## config.mk

```make
export PLATFORM = ihp-sg13g2
export DESIGN_NAME = serial_comm_pkt
export DESIGN_NICKNAME = d
export VERILOG_FILES = /design/src/rtl/serial_comm_pkt.sv
export SDC_FILE = /design/constraint.sdc
export NUM_CORES = 1
export LEC_CHECK = 0
export BUFFER_PORTS_ARGS = -buffer_cell sg13g2_buf_2
export CAP_MARGIN = 5
export CORE_MARGIN = 20
export CORE_UTILIZATION = 40
export DETAILED_ROUTE_END_ITERATION = 16
export PLACE_DENSITY = 0.6
export SLEW_MARGIN = 20
export SYNTH_ARGS = -nofsm -noshare
export SYNTH_HDL_FRONTEND = slang
export SYNTH_SLANG_ARGS = --single-unit
```

## constraint.sdc

```tcl
create_clock -name clk -period 3.8 [get_ports clk]
set_input_delay 0.76 -clock clk [delete_from_list [all_inputs] [get_ports clk]]
set_output_delay 0.76 -clock clk [all_outputs]
set_load 0.005 [all_outputs]
```

## src/rtl/serial_comm_pkt.sv

```systemverilog
// serial_comm_pkt
// Full-duplex 8N1 serial command/response port. Received bytes (MSB byte
// first) are assembled into a CMD_BYTES-wide command word; a trmt pulse sends
// a RESP_BYTES-wide response word, MSB byte first, each byte LSB first.
// A partial command is dropped after TIMEOUT_BITS idle bit-times.
//
// Optional feature: define SERIAL_COMM_PKT_CHECKSUM_EN to append/verify a
// checksum byte (bitwise NOT of the mod-256 payload sum) in both directions.
//
// Ports:
//   clk      system clock
//   rst_n    synchronous active-low reset
//   RX       asynchronous serial input, idle high
//   TX       registered serial output, idle high
//   cmd      last complete command, first received byte in the MSBs
//   cmd_rdy  one-cycle pulse when cmd updates
//   cmd_err  one-cycle pulse on checksum mismatch (0 without the feature)
//   frm_err  one-cycle pulse when a stop bit is sampled low
//   tx_data  response word, MSB byte sent first
//   trmt     one-cycle pulse starting a response (accepted only when idle)
//   tx_busy  high while a response is being sent
//   tx_done  one-cycle pulse when the response completes
module serial_comm_pkt #(
  parameter int CMD_BYTES    = 3,
  parameter int RESP_BYTES   = 2,
  parameter int BAUD_DIV     = 2604,
  parameter int TIMEOUT_BITS = 20
) (
  input  logic                    clk,
  input  logic                    rst_n,
  input  logic                    RX,
  output logic                    TX,
  output logic [8*CMD_BYTES-1:0]  cmd,
  output logic                    cmd_rdy,
  output logic                    cmd_err,
  output logic                    frm_err,
  input  logic [8*RESP_BYTES-1:0] tx_data,
  input  logic                    trmt,
  output logic                    tx_busy,
  output logic                    tx_done
);

`ifdef SERIAL_COMM_PKT_CHECKSUM_EN
  localparam int CS_BYTES = 1;
`else
  localparam int CS_BYTES = 0;
`endif

  localparam int RX_TOTAL = CMD_BYTES + CS_BYTES;
  localparam int TX_TOTAL = RESP_BYTES + CS_BYTES;
  localparam int BCW      = $clog2(BAUD_DIV);
  localparam int RBW      = $clog2(RX_TOTAL + 1);
  localparam int TBW      = $clog2(TX_TOTAL + 1);
  localparam int TO_LIMIT = TIMEOUT_BITS * BAUD_DIV;
  localparam int TOW      = $clog2(TO_LIMIT + 1);

  localparam logic [BCW-1:0] BAUD_LAST = BCW'(BAUD_DIV - 1);
  localparam logic [BCW-1:0] BAUD_HALF = BCW'(BAUD_DIV / 2 - 1);
  localparam logic [RBW-1:0] RX_LAST   = RBW'(RX_TOTAL - 1);
  localparam logic [TOW-1:0] TO_LAST   = TOW'(TO_LIMIT - 1);

  typedef enum logic [1:0] {RX_IDLE, RX_START, RX_DATA, RX_STOP} rx_state_t;
  typedef enum logic [1:0] {TX_IDLE, TX_START, TX_DATA, TX_STOP} tx_state_t;

  // ---------------------------------------------------------------- RX path
  rx_state_t              rx_state, rx_next;
  logic                   rx_meta, rx_sync, rx_prev;
  logic                   rx_fall, rx_tick, stop_tick, byte_ok, byte_bad;
  logic [BCW-1:0]         rx_cnt;
  logic [2:0]             rx_bit;
  logic [7:0]             rx_shift;
  logic [RBW-1:0]         rx_bytes;
  logic [TOW-1:0]         to_cnt;
  logic [8*CMD_BYTES-1:0] asm_reg;
  logic [8*CMD_BYTES+7:0] asm_wide;

  // Synchronizer flops preset high so reset never looks like a start bit.
  always_ff @(posedge clk) begin
    if (!rst_n) begin
      rx_meta <= 1'b1;
      rx_sync <= 1'b1;
      rx_prev <= 1'b1;
    end else begin
      rx_meta <= RX;
      rx_sync <= rx_meta;
      rx_prev <= rx_sync;
    end
  end

  assign rx_fall   = rx_prev & ~rx_sync;
  assign rx_tick   = ((rx_state == RX_START) && (rx_cnt == BAUD_HALF)) ||
                     ((rx_state == RX_DATA || rx_state == RX_STOP) && (rx_cnt == BAUD_LAST));
  assign stop_tick = (rx_state == RX_STOP) && (rx_cnt == BAUD_LAST);
  assign byte_ok   = stop_tick & rx_sync;
  assign byte_bad  = stop_tick & ~rx_sync;
  // Concatenate then truncate so a single-byte command needs no special case.
  assign asm_wide  = {asm_reg, rx_shift};

  always_ff @(posedge clk) begin
    if (!rst_n) rx_state <= RX_IDLE;
    else        rx_state <= rx_next;
  end

  always_comb begin
    rx_next = rx_state;
    case (rx_state)
      RX_IDLE:  if (rx_fall) rx_next = RX_START;
      RX_START: if (rx_tick) rx_next = rx_sync ? RX_IDLE : RX_DATA;
      RX_DATA:  if (rx_tick && rx_bit == 3'd7) rx_next = RX_STOP;
      RX_STOP:  if (rx_tick) rx_next = RX_IDLE;
      default:  rx_next = RX_IDLE;
    endcase
  end

  // Bit timing: the counter restarts at every sample point so later samples
  // land BAUD_DIV apart, centred on each bit.
  always_ff @(posedge clk) begin
    if (!rst_n) begin
      rx_cnt   <= '0;
      rx_bit   <= '0;
      rx_shift <= '0;
    end else begin
      if (rx_state == RX_IDLE || rx_tick) rx_cnt <= '0;
      else                                rx_cnt <= rx_cnt + BCW'(1);
      if (rx_state == RX_START)           rx_bit <= '0;
      else if (rx_state == RX_DATA && rx_tick) rx_bit <= rx_bit + 3'd1;
      if (rx_state == RX_DATA && rx_tick) rx_shift <= {rx_sync, rx_shift[7:1]};
    end
  end

`ifdef SERIAL_COMM_PKT_CHECKSUM_EN
  logic [7:0] rx_sum;
  logic       cmd_err_q;
  assign cmd_err = cmd_err_q;
`else
  assign cmd_err = 1'b0;
`endif

  // Command assembly, completion and inter-byte timeout.
  always_ff @(posedge clk) begin
    if (!rst_n) begin
      rx_bytes  <= '0;
      asm_reg   <= '0;
      cmd       <= '0;
      cmd_rdy   <= 1'b0;
      frm_err   <= 1'b0;
      to_cnt    <= '0;
`ifdef SERIAL_COMM_PKT_CHECKSUM_EN
      rx_sum    <= '0;
      cmd_err_q <= 1'b0;
`endif
    end else begin
      cmd_rdy <= 1'b0;
      frm_err <= 1'b0;
`ifdef SERIAL_COMM_PKT_CHECKSUM_EN
      cmd_err_q <= 1'b0;
`endif
      if (byte_bad) begin
        frm_err  <= 1'b1;
        rx_bytes <= '0;
      end else if (byte_ok) begin
        if (rx_bytes == RX_LAST) begin
          rx_bytes <= '0;
`ifdef SERIAL_COMM_PKT_CHECKSUM_EN
          if (rx_shift == ~rx_sum) begin
            cmd     <= asm_reg;
            cmd_rdy <= 1'b1;
          end else begin
            cmd_err_q <= 1'b1;
          end
`else
          cmd     <= asm_wide[8*CMD_BYTES-1:0];
          cmd_rdy <= 1'b1;
`endif
        end else begin
          rx_bytes <= rx_bytes + RBW'(1);
          asm_reg  <= asm_wide[8*CMD_BYTES-1:0];
`ifdef SERIAL_COMM_PKT_CHECKSUM_EN
          // The first byte of a command restarts the running sum.
          rx_sum   <= (rx_bytes == '0) ? rx_shift : rx_sum + rx_shift;
`endif
        end
      end else if (to_cnt == TO_LAST) begin
        rx_bytes <= '0;
      end
      // Only idle time inside a partial command counts toward the timeout.
      if (rx_state != RX_IDLE || rx_bytes == '0 || to_cnt == TO_LAST) to_cnt <= '0;
      else                                                            to_cnt <= to_cnt + TOW'(1);
    end
  end

  // ---------------------------------------------------------------- TX path
  tx_state_t              tx_state, tx_next;
  logic [BCW-1:0]         tx_cnt;
  logic [2:0]             tx_bit;
  logic [TBW-1:0]         tx_bytes;
  logic [8*TX_TOTAL-1:0]  tx_buf, tx_load;
  logic [7:0]             tx_cur;
  logic                   tx_tick;

`ifdef SERIAL_COMM_PKT_CHECKSUM_EN
  logic [7:0] tx_sum;
  always_comb begin
    tx_sum = '0;
    for (int i = 0; i < RESP_BYTES; i++) tx_sum = tx_sum + tx_data[8*i +: 8];
  end
  assign tx_load = {tx_data, ~tx_sum};
`else
  assign tx_load = tx_data;
`endif

  assign tx_cur  = tx_buf[8*TX_TOTAL-1 -: 8];
  assign tx_tick = (tx_state != TX_IDLE) && (tx_cnt == BAUD_LAST);

  always_ff @(posedge clk) begin
    if (!rst_n) tx_state <= TX_IDLE;
    else        tx_state <= tx_next;
  end

  always_comb begin
    tx_next = tx_state;
    case (tx_state)
      TX_IDLE:  if (trmt) tx_next = TX_START;
      TX_START: if (tx_tick) tx_next = TX_DATA;
      TX_DATA:  if (tx_tick && tx_bit == 3'd7) tx_next = TX_STOP;
      TX_STOP:  if (tx_tick) tx_next = (tx_bytes == TBW'(1)) ? TX_IDLE : TX_START;
      default:  tx_next = TX_IDLE;
    endcase
  end

  // TX is registered and always carries the level of the state being entered,
  // so bytes chain back-to-back and the line is high whenever the FSM idles.
  always_ff @(posedge clk) begin
    if (!rst_n) begin
      TX       <= 1'b1;
      tx_busy  <= 1'b0;
      tx_done  <= 1'b0;
      tx_cnt   <= '0;
      tx_bit   <= '0;
      tx_bytes <= '0;
      tx_buf   <= '0;
    end else begin
      tx_done <= 1'b0;
      if (tx_state == TX_IDLE || tx_tick) tx_cnt <= '0;
      else                                tx_cnt <= tx_cnt + BCW'(1);
      case (tx_state)
        TX_IDLE: begin
          TX <= 1'b1;
          if (trmt) begin
            tx_buf   <= tx_load;
            tx_bytes <= TBW'(TX_TOTAL);
            tx_busy  <= 1'b1;
            TX       <= 1'b0;
          end
        end
        TX_START: if (tx_tick) begin
          TX     <= tx_cur[0];
          tx_bit <= '0;
        end
        TX_DATA: if (tx_tick) begin
          TX     <= (tx_bit == 3'd7) ? 1'b1 : tx_cur[tx_bit + 3'd1];
          tx_bit <= tx_bit + 3'd1;
        end
        TX_STOP: if (tx_tick) begin
          if (tx_bytes == TBW'(1)) begin
            tx_busy <= 1'b0;
            tx_done <= 1'b1;
            TX      <= 1'b1;
          end else begin
            tx_bytes <= tx_bytes - TBW'(1);
            tx_buf   <= tx_buf << 8;
            TX       <= 1'b0;
          end
        end
        default: TX <= 1'b1;
      endcase
    end
  end

endmodule

```

==> results of run 1 <==
-- worst paths after layout --
path / startpoint / endpoint / depth (start not counted)
worst max register to register: rx_cnt[0] / cmd[21] / 7
worst min register to register: rx_meta / rx_sync / 1
worst max-delay path: rx_cnt[0] / cmd[21] / 7
worst min-delay path: rx_meta / rx_sync / 1
-- report_power, final --
group / switching, W / internal (W)
combinational: 0.0000493 / 0.0000272
clock: 0.000483 / 0.00125
sequential: 0.00000823 / 0.00182
-- worst reg2reg max path, stage delays in order, from the launching register on --
cell             delay (ps)
sg13g2_dfrbpq_1         240
sg13g2_nand3_1          170
sg13g2_nor4_2           300
sg13g2_nand4_1          420
sg13g2_buf_1            240
sg13g2_buf_1            210
sg13g2_mux2_1           180
sg13g2_and2_1            90
-- synthesized netlist by cell type (4+ instances only) --
cell,instances,share of area
sg13g2_or2_1,6,0.0049
sg13g2_nor4_1,11,0.011
sg13g2_buf_4,5,0.0065
sg13g2_buf_2,6,0.0049
sg13g2_a21oi_1,35,0.028
sg13g2_xnor2_1,15,0.020
sg13g2_inv_1,12,0.0059
sg13g2_nand2_1,67,0.044
sg13g2_buf_8,4,0.0085
sg13g2_nand3_1,17,0.014
sg13g2_mux2_1,51,0.083
sg13g2_o21ai_1,18,0.015
sg13g2_nor2_1,61,0.040
sg13g2_nor3_1,7,0.0057
sg13g2_and2_1,53,0.043
sg13g2_buf_1,24,0.016
sg13g2_nand4_1,15,0.015
sg13g2_a22oi_1,4,0.0039
sg13g2_dfrbpq_1,126,0.55
sg13g2_xor2_1,21,0.027
sg13g2_nand2b_1,20,0.016
sg13g2_and4_1,5,0.0065
-- layout make-up --
type                       count  area, um2
sequential                   126       6173
multi-input combinational    427       4509
clock inverter                 2      10.89
timing repair buffer          79      660.4
fill                        1528      13230
clock buffer                  49       1504
inverter                      12      65.32
tie                          127      921.7
-- stage by stage --
step,power (W),util,cell area (um2)
after floorplan,0.001894,-,12060
after global placement,0.001914,0.4554,12330
after detailed placement,0.001915,0.4554,12330
after CTS,0.003662,0.5114,13840
after global routing,0.003743,0.5114,13840
final,0.003634,0.5114,13840
-- metal layers --
metal	track usage	wire, um	vias to the layer above	share of wire
Metal1	-	-	2443	-
Metal3	0.08839	7236	64	0.41
Metal4	0	272	0	0.015
Metal2	0.1518	10090	1864	0.57
Metal5	0	0	-	0
-- cells by family after synthesis --
family | count (synthesis) | share of synthesized area
AO/OA/AOI/OAI | 59 | 0.04943
XOR/XNOR | 36 | 0.04684
buffers and inverters | 51 | 0.04131
flip-flops | 126 | 0.5533
multiplexers | 52 | 0.08636
other | 2 | 0.001301
AND/OR/NAND/NOR | 280 | 0.2215
==> run metrics, run 1 <==
run status finished with violations; violated checks fanout limit; largest net degree at the start of global routing 17; number of sinks on the clock net 126; Diodes inserted 0; num tapcells 0; drt via density 5.318; setup repair after global routing missed its margin false; instance count of the mapped netlist 606; die footprint between 40,000 and 50,000 um2; vias in the first global route 4,663; wire length of the first global-routing pass approximately 29,000 um; core region area 27,070 um2; number of violations reported at the end of detailed-routing iteration 0 149; TritonCTS clock tree built; number of cells in the design after placement roughly 770; number of buffers inserted by hold repair at cts 0; PnR worst setup slack 1833 ps; total number of vias around 4,400; H-Tree Depth 5; Worst Setup Path Type flip-flop to flip-flop; antenna violations before repair 0; area growth from synthesis to layout 24.09%; placement row count 43; effective utilization at floorplan 0.4121; leakage dissipation 904.6 nW; path type of the worst min-delay path flip-flop to flip-flop; worst slack on hold paths 271.6 ps; period utilisation layout 0.5176; Top Family by Delay on Critical Path simple AND/OR/NAND/NOR gates; worst-skew pair later-pin latency 370 ps; required time of the worst setup path 4050 ps; number of pins with negative max-slew slack in the final report 0; peak clock frequency supported by timing 508.5 MHz; final period demand of the worst path slightly below 2000 ps; Root Driver sg13g2_buf_8; delay of the slowest critical-path stage 420 ps; share of final-layout standard cells stronger than drive strength 1 0.1241; Post-CTS Setup Inserts 0; number of flip-flops in the largest register 24; slew at the pin closest to its max-slew limit 389.1 ps; port buffer count 48; pre-CTS worst setup slack 1793 ps; number of flip-flops and latches in the synthesized netlist 126; worst clock skew 14.64 ps; summed instance area of the synthesized netlist 11,160 um2; Routed wire per std cell 21.41 um; Clock Path Buffers 3; post-synthesis area per instance 18.41 um2; routability congestion estimate ~0.48; dominant synthesized flop cell sg13g2_dfrbpq_1; worst path bufs/invs 2; number of instances resized during post-cts repair 0; sequential cell area fraction in the yosys report 0.5533; total gr overflow 0; Cell variety after synth 35; register with the most flip-flops cmd; slowest stage cell on the critical path sg13g2_nand4_1; Detail Placement HPWL 13,070 um; first-pass iteration count of the detailed router 4; kind of end point of the critical path flip-flop; most used cells in the layout excluding fill and tap cells 126 x sg13g2_dfrbpq_1, 126 x sg13g2_tiehi, 67 x sg13g2_nand2_1; Post-Layout Cell Count 822; Synth Warn # 1; pins over their fanout limit 1; final routed wirelength across all metal layers between 15,000 and 20,000 um; cell mode on critical path sg13g2_buf_1; CTS buffer count 49; I/O pin total 50; width of the die between 200 and 250 um; final-report setup violation count 0; max-cap violations 0; number of nets still failing antenna checks after routing 0; internal reg-to-reg setup slack around 1800 ps; signal arrival time at the worst endpoint roughly 2200 ps; # DRC 0; startpoint type of the worst setup path flip-flop; Die Y-Extent 207.0 um; post-CTS clock slew at the launch and capture registers of the worst setup and hold paths 20 ps; critical path peak fanout 8; ordered list of cells on the worst path nand3_1 > nor4_2 > nand4_1 > buf_1 > buf_1 > mux2_1 > and2_1; number of nets in the layout 842; ratio of total power to cell area between 200 and 300 nW/um2; Post-Route Setup TNS 0 ps; final hold violations 0; worst vdd ir 9.794 mV; worst rel slew slack 0.8448; All-Layer GR Usage 0.05829
Note: power is estimated with default switching activity, not from simulation.
==> inputs of run 2 (changes only) <==
--- a/config.mk
+++ b/config.mk
@@ -10,7 +10,7 @@
 export CORE_MARGIN = 20
 export CORE_UTILIZATION = 40
 export DETAILED_ROUTE_END_ITERATION = 16
-export PLACE_DENSITY = 0.6
+export PLACE_DENSITY = 0.63
 export SLEW_MARGIN = 20
 export SYNTH_ARGS = -nofsm -noshare
 export SYNTH_HDL_FRONTEND = slang
==> constraint.sdc (replaced) <==
create_clock -name clk -period 1.8 [get_ports clk]
set_input_delay 0.36 -clock clk [delete_from_list [all_inputs] [get_ports clk]]
set_output_delay 0.36 -clock clk [all_outputs]
set_load 0.005 [all_outputs]
==> run 2 against run 1 <==
The flow still finishes with violations (fanout limit). Clock skew is 6.2 ps lower. Cell area is 0.41% higher. Via count is 0.71% higher. Core utilization is 0.21 points higher. Routed wire length is 4.0% lower. Critical path depth stayed put. Largest power group unchanged. Worst hold slack worse by 110 ps. First-iteration DRC count is 26% lower. Critical endpoint is now cmd[15]. Global-route usage is 0.21 points lower. Combinational power is 110% higher. Die area stayed put.
==> run metrics, run 2 (synthesis gave the netlist of run 1 again) <==
post-place instance area 12,390 um2 (+0.46%); Metal4 WL post-DR 348 um (+28%); Detail Placement HPWL 12,690 um (-2.9%); final routed wirelength across all metal layers 16,900 um (-4.0%); slew at the pin closest to its max-slew limit 386.9 ps (-2.217 ps); worst vdd ir 4.908 mV (-50%); finished layout cell area 13,900 um2 (+0.41%); Die Y-Extent 207.0 um (unchanged); slowest stage cell on the critical path sg13g2_nor4_2; number of buffers inserted by hold repair at cts 0 (unchanged); die footprint 42,850 um2 (unchanged); total gr overflow 0 (unchanged); effective utilization at floorplan 0.4121 (unchanged); I/O pin total 50 (unchanged); register with the most flip-flops cmd; Top Family by Delay on Critical Path simple AND/OR/NAND/NOR gates; number of nets still failing antenna checks after routing 0 (unchanged); violated checks fanout limit; number of pins with negative max-slew slack in the final report 0 (unchanged); width of the die 207.0 um (unchanged); number of sinks on the clock net 126 (unchanged); final-report setup violation count 0 (unchanged); drt via density 5.316 (about the same); critical path peak fanout 8 (unchanged); Routed wire per std cell 20.41 um (-4.7%); # DRC 0 (unchanged); wire length of the first global-routing pass 28,260 um (-2.1%); worst path bufs/invs 2 (unchanged); share of final-layout standard cells stronger than drive strength 1 0.1280 (+0.003932); first-pass iteration count of the detailed router 4 (unchanged); pins over their fanout limit 1 (unchanged); post-CTS clock slew at the launch and capture registers of the worst setup and hold paths 20 ps (about the same); startpoint type of the worst setup path flip-flop; All-Layer GR Usage 0.05615 (-0.002134); run status finished with violations; Post-CTS Setup Inserts 0 (unchanged); worst-skew pair later-pin latency 370 ps (about the same); Diodes inserted 0 (unchanged); most used cells in the layout excluding fill and tap cells 126 x sg13g2_dfrbpq_1, 126 x sg13g2_tiehi, 67 x sg13g2_nand2_1; number of nets in the layout 848 (+0.71%); number of instances resized during post-cts repair 0 (unchanged); signal arrival time at the worst endpoint 1800 ps (-420 ps); final hold violations 0 (unchanged); number of flip-flops in the largest register 24 (unchanged); number of violations reported at the end of detailed-routing iteration 0 110 (-26%); kind of end point of the critical path flip-flop; worst slack on hold paths 158.0 ps (-113.6 ps); CTS buffer count 49 (unchanged); length of routed wiring on Metal2 9263 um (-8.2%); total number of vias 4,402 (+0.71%); Clock Path Buffers 3 (unchanged); largest net degree at the start of global routing 17 (unchanged); num tapcells 0 (unchanged); pre-CTS worst setup slack 261.3 ps (-1532 ps); delay of the slowest critical-path stage 300 ps (-120 ps); ordered list of cells on the worst path nand3_1 > nor4_2 > nand4_1 > buf_4 > buf_1 > mux2_1 > and2_1; ratio of total power to cell area 550.0 nW/um2 (+110%); final period demand of the worst path 1557 ps (-409.3 ps); PnR worst setup slack 242.6 ps (-1591 ps); Post-Route Setup TNS 0 ps (unchanged); antenna violations before repair 0 (unchanged); core region area 27,070 um2 (unchanged); routability congestion estimate 0.4839 (+0.92%); period utilisation layout 0.8652 (+0.3477); peak clock frequency supported by timing 642.1 MHz (+26%); required time of the worst setup path 2050 ps (-2000 ps); Metal3 Routed Length 7287 um (+0.70%); leakage dissipation 895.8 nW (-0.98%); path type of the worst min-delay path input port to flip-flop; Root Driver sg13g2_buf_8; port buffer count 48 (unchanged); setup repair after global routing missed its margin false; vias in the first global route 4,708 (+0.97%); Worst Setup Path Type flip-flop to flip-flop; worst clock skew 8.485 ps (-6.159 ps); max-cap violations 0 (unchanged); TritonCTS clock tree built; H-Tree Depth 5 (unchanged); placement row count 43 (unchanged); worst rel slew slack 0.8457 (+0.0008840); area growth from synthesis to layout 24.59%
run 2: metrics by stage:
step                utilization  instances  power [W]
CTS                      0.5134        828   0.007704
global placement         0.4575        777   0.004038
finish                   0.5134        828   0.007646
global route             0.5134        828   0.007868
detailed placement       0.4575        777   0.004043
floorplan                     -        731   0.003999
run 2: layout make-up:
class | instances | area, um2
clock buffers | 49 | 1504
clock inverters | 2 | 10.89
fillers | 1556 | 13170
inverters | 12 | 65.32
multi-input cells | 427 | 4509
flip-flops and latches | 126 | 6173
tie cells | 127 | 921.7
repair buffers | 85 | 716.7
run 2: worst paths after layout:
path	end	from	slack, ps	cells after the start
min	tx_buf[3]	tx_data[3]	160	3
min reg2reg	rx_sync	rx_meta	270	1
max	cmd[15]	rx_cnt[0]	240	7
max reg2reg	cmd[15]	rx_cnt[0]	240	7
run 2: report_power, final:
group          internal [W]  switching (W)
logic             0.0000590       0.000105
registers           0.00384      0.0000148
clock network       0.00263       0.000996
total               0.00653        0.00112
run 2: per-layer routing:
| layer | part of all wire | global-route usage | up-vias |
|---|---|---|---|
| Metal5 | 0 | 0 | - |
| Metal4 | 0.021 | 0 | 0 |
| Metal3 | 0.43 | 0.08896 | 59 |
| Metal2 | 0.55 | 0.1414 | 1888 |
| Metal1 | - | - | 2455 |
run 2: worst reg2reg max path: cells and delay by family, from the launching register on:
| family | cells | stage delay (ps) |
|---|---|---|
| mux | 1 | 170 |
| simple gates | 4 | 720 |
| buf+inv | 2 | 320 |
| flops | 1 | 230 |
==> inputs of run 3 (changes only) <==
--- a/config.mk
+++ b/config.mk
@@ -7,7 +7,7 @@
 export LEC_CHECK = 0
 export BUFFER_PORTS_ARGS = -buffer_cell sg13g2_buf_2
 export CAP_MARGIN = 5
-export CORE_MARGIN = 20
+export CORE_MARGIN = 24
 export CORE_UTILIZATION = 40
 export DETAILED_ROUTE_END_ITERATION = 16
 export PLACE_DENSITY = 0.63
==> constraint.sdc (replaced) <==
create_clock -name clk -period 1.8 [get_ports clk]
set_input_delay 0 -clock clk [delete_from_list [all_inputs] [get_ports clk]]
set_output_delay 0 -clock clk [all_outputs]
set_load 0.005 [all_outputs]
==> run 3 against run 2 <==
The run still ends with fanout limit unresolved. Routed wire length rose by 5.6%. Fmax is 2.0% lower. Largest power group unchanged. Die area is 7.9% higher. Sequential share of layout area is 0.96 points lower. Largest cell class unchanged. Sequential cell count is the same. Non-clock buffer count increased by 18. Critical path depth down 1. Worst hold slack improved by 14 ps. First-iteration DRC count grew 64%. Critical path type unchanged. Count of clock-buffer cells in the layout is the same.
==> run metrics, run 3 (synthesis gave the netlist of run 1 again) <==
kind of end point of the critical path flip-flop; number of sinks on the clock net 126 (unchanged); number of violations reported at the end of detailed-routing iteration 0 180 (+64%); Detail Placement HPWL 13,130 um (+3.5%); Metal4 WL post-DR 475 um (+36%); vias in the first global route 4,800 (+2.0%); violated checks fanout limit; die footprint 46,230 um2 (+7.9%); effective utilization at floorplan 0.4121 (unchanged); Worst Setup Path Type flip-flop to flip-flop; worst path bufs/invs 1 (-1); Clock Path Buffers 3 (unchanged); ratio of total power to cell area 542.0 nW/um2 (-1.5%); All-Layer GR Usage 0.05427 (-0.001877); slowest stage cell on the critical path sg13g2_dlygate4sd3_1; worst rel slew slack 0.8395 (-0.006170); final hold violations 0 (unchanged); number of flip-flops in the largest register 24 (unchanged); port buffer count 48 (unchanged); sink of the worst hold path tx_buf[2]; number of nets in the layout 866 (+2.1%); # DRC 0 (unchanged); critical path peak fanout 7 (-1); register with the most flip-flops cmd; most used cells in the layout excluding fill and tap cells 126 x sg13g2_dfrbpq_1, 126 x sg13g2_tiehi, 67 x sg13g2_nand2_1; pins over their fanout limit 1 (unchanged); signal arrival time at the worst endpoint 1830 ps (+30 ps); worst r2r path cells 6 (-1); ordered list of cells on the worst path or2_1 > nor4_2 > nand2_1 > o21ai_1 > a21oi_1 > dlygate4sd3_1; slew at the pin closest to its max-slew limit 402.4 ps (+15.47 ps); number of nets still failing antenna checks after routing 0 (unchanged); total gr overflow 0 (unchanged); core region area 27,070 um2 (unchanged); leakage dissipation 888.7 nW (-0.79%); required time of the worst setup path 2050 ps (about the same); period utilisation layout 0.8827 (+0.01742); combined flip-flop and latch cell area 6173 um2 (unchanged); placement row count 43 (unchanged); final routed wirelength across all metal layers 17,850 um (+5.6%); worst-skew pair later-pin latency 370 ps (about the same); number of pins with negative max-slew slack in the final report 0 (unchanged); run status finished with violations; peak clock frequency supported by timing 629.4 MHz (-2.0%); number of cells on the worst hold path 4 (+1); length of routed wiring on Metal2 9947 um (+7.4%); startpoint type of the worst setup path flip-flop; setup repair after global routing missed its margin false; Post-CTS Setup Inserts 0 (unchanged); H-Tree Depth 5 (unchanged); largest net degree at the start of global routing 17 (unchanged); FF-to-FF Start tx_cnt[6]; Metal3 Routed Length 7418 um (+1.8%); min-delay src tx_data[2]; TritonCTS clock tree built; Top Family by Delay on Critical Path simple AND/OR/NAND/NOR gates; post-CTS clock slew at the launch and capture registers of the worst setup and hold paths 30 ps (about the same); Post-Route Setup TNS 0 ps (unchanged); Routed wire per std cell 21.10 um (+3.4%); num tapcells 0 (unchanged); CTS buffer count 49 (unchanged); delay of the slowest critical-path stage 390 ps (+90 ps); drt via density 5.337 (+0.38%); area growth from synthesis to layout 27.34%; width of the die 215.0 um (+3.9%); max-cap violations 0 (unchanged); worst vdd ir 9.952 mV (+100%); final-report setup violation count 0 (unchanged); total number of vias 4,515 (+2.6%); end of the worst register-to-register path tx_busy; filler cell count 1,502 (-3.5%); final period demand of the worst path 1589 ps (+31.36 ps); antenna violations before repair 0 (unchanged); multi-input combinational cell area 4509 um2 (unchanged); path type of the worst min-delay path input port to flip-flop; share of final-layout standard cells stronger than drive strength 1 0.1217 (-0.006270); worst clock skew 5.596 ps (-2.889 ps); number of cells in the design after placement 775 (-0.26%); Post-Layout Cell Count 846 (+2.2%); first-pass iteration count of the detailed router 4 (unchanged); Die Y-Extent 215.0 um (+3.9%); Root Driver sg13g2_buf_8; wire length of the first global-routing pass 29,300 um (+3.7%); Diodes inserted 0 (unchanged); I/O pin total 50 (unchanged); internal reg-to-reg setup slack 210 ps (-30 ps); routability congestion estimate 0.4854 (+0.31%)
==> run 3: cell types whose count changed in the layout (fill, tap and decap cells not counted) <==
cell / delta
sg13g2_dlygate4sd3_1: +20
sg13g2_buf_2: -3
sg13g2_buf_1: +1
==> run 3: where the power goes <==
| part | switching [W] | total, W | internal, W |
|---|---|---|---|
| clock | 0.00102 | 0.00365 | 0.00263 |
| sequential | 0.0000148 | 0.00385 | 0.00384 |
| combinational | 0.000110 | 0.000192 | 0.0000822 |
==> run 3: layout make-up <==
cell class | instances | area share
Multi-Input combinational cell | 427 | 0.3174
Clock buffer | 49 | 0.1059
Sequential cell | 126 | 0.4345
Inverter | 12 | 0.004598
Timing Repair Buffer | 103 | 0.07203
Clock inverter | 2 | 0.0007663
Tie cell | 127 | 0.06488
==> run 3: per-stage QoR <==
step / util / total power, W / instance area, um2 / setup slack, ps / hold slack [ps]
3_3_place_gp: 0.4567 / 0.004038 / 12370 / 325.3 / 160.8
4_1_cts: 0.5248 / 0.007758 / 14210 / 209.8 / 151.8
2_1_floorplan: - / 0.003999 / 12060 / 518.1 / 95.57
5_1_grt: 0.5248 / 0.007942 / 14210 / 79.42 / 156.8
3_5_place_dp: 0.4567 / 0.004042 / 12370 / 283.9 / 164.4
6_report: 0.5248 / 0.007700 / 14210 / 211.2 / 171.7
==> run 3: worst max path at each step <==
stage	to	from	depth (start not counted)
floorplan	asm_reg[7]	rx_state[1]	9
detailed placement	cmd[10]	rx_cnt[0]	7
finish	tx_busy	tx_cnt[6]	6
global route	tx_busy	tx_cnt[8]	6
CTS	tx_busy	tx_cnt[6]	6
global placement	cmd[11]	rx_cnt[0]	7
==> run 3: timing repair <==
item	CTS	global route
gates resized for setup	0	0
endpoints found under the hold margin	24	0
hold buffers	20	0
==> run 3: worst reg2reg max path, stage by stage, from the launching register on <==
cell and delay (ps):
sg13g2_dfrbpq_1 200, sg13g2_or2_1 130, sg13g2_nor4_2 260, sg13g2_nand2_1 270
sg13g2_o21ai_1 150, sg13g2_a21oi_1 80, sg13g2_dlygate4sd3_1 390
==> run 3: layer usage <==
layer   GRT usage  vias to the layer above  share of wire
Metal1          -                     2504              -
Metal5          0                        -        0.00050
Metal4   0.001448                        3          0.027
Metal2     0.1398                     1940           0.56
Metal3    0.08232                       68           0.42
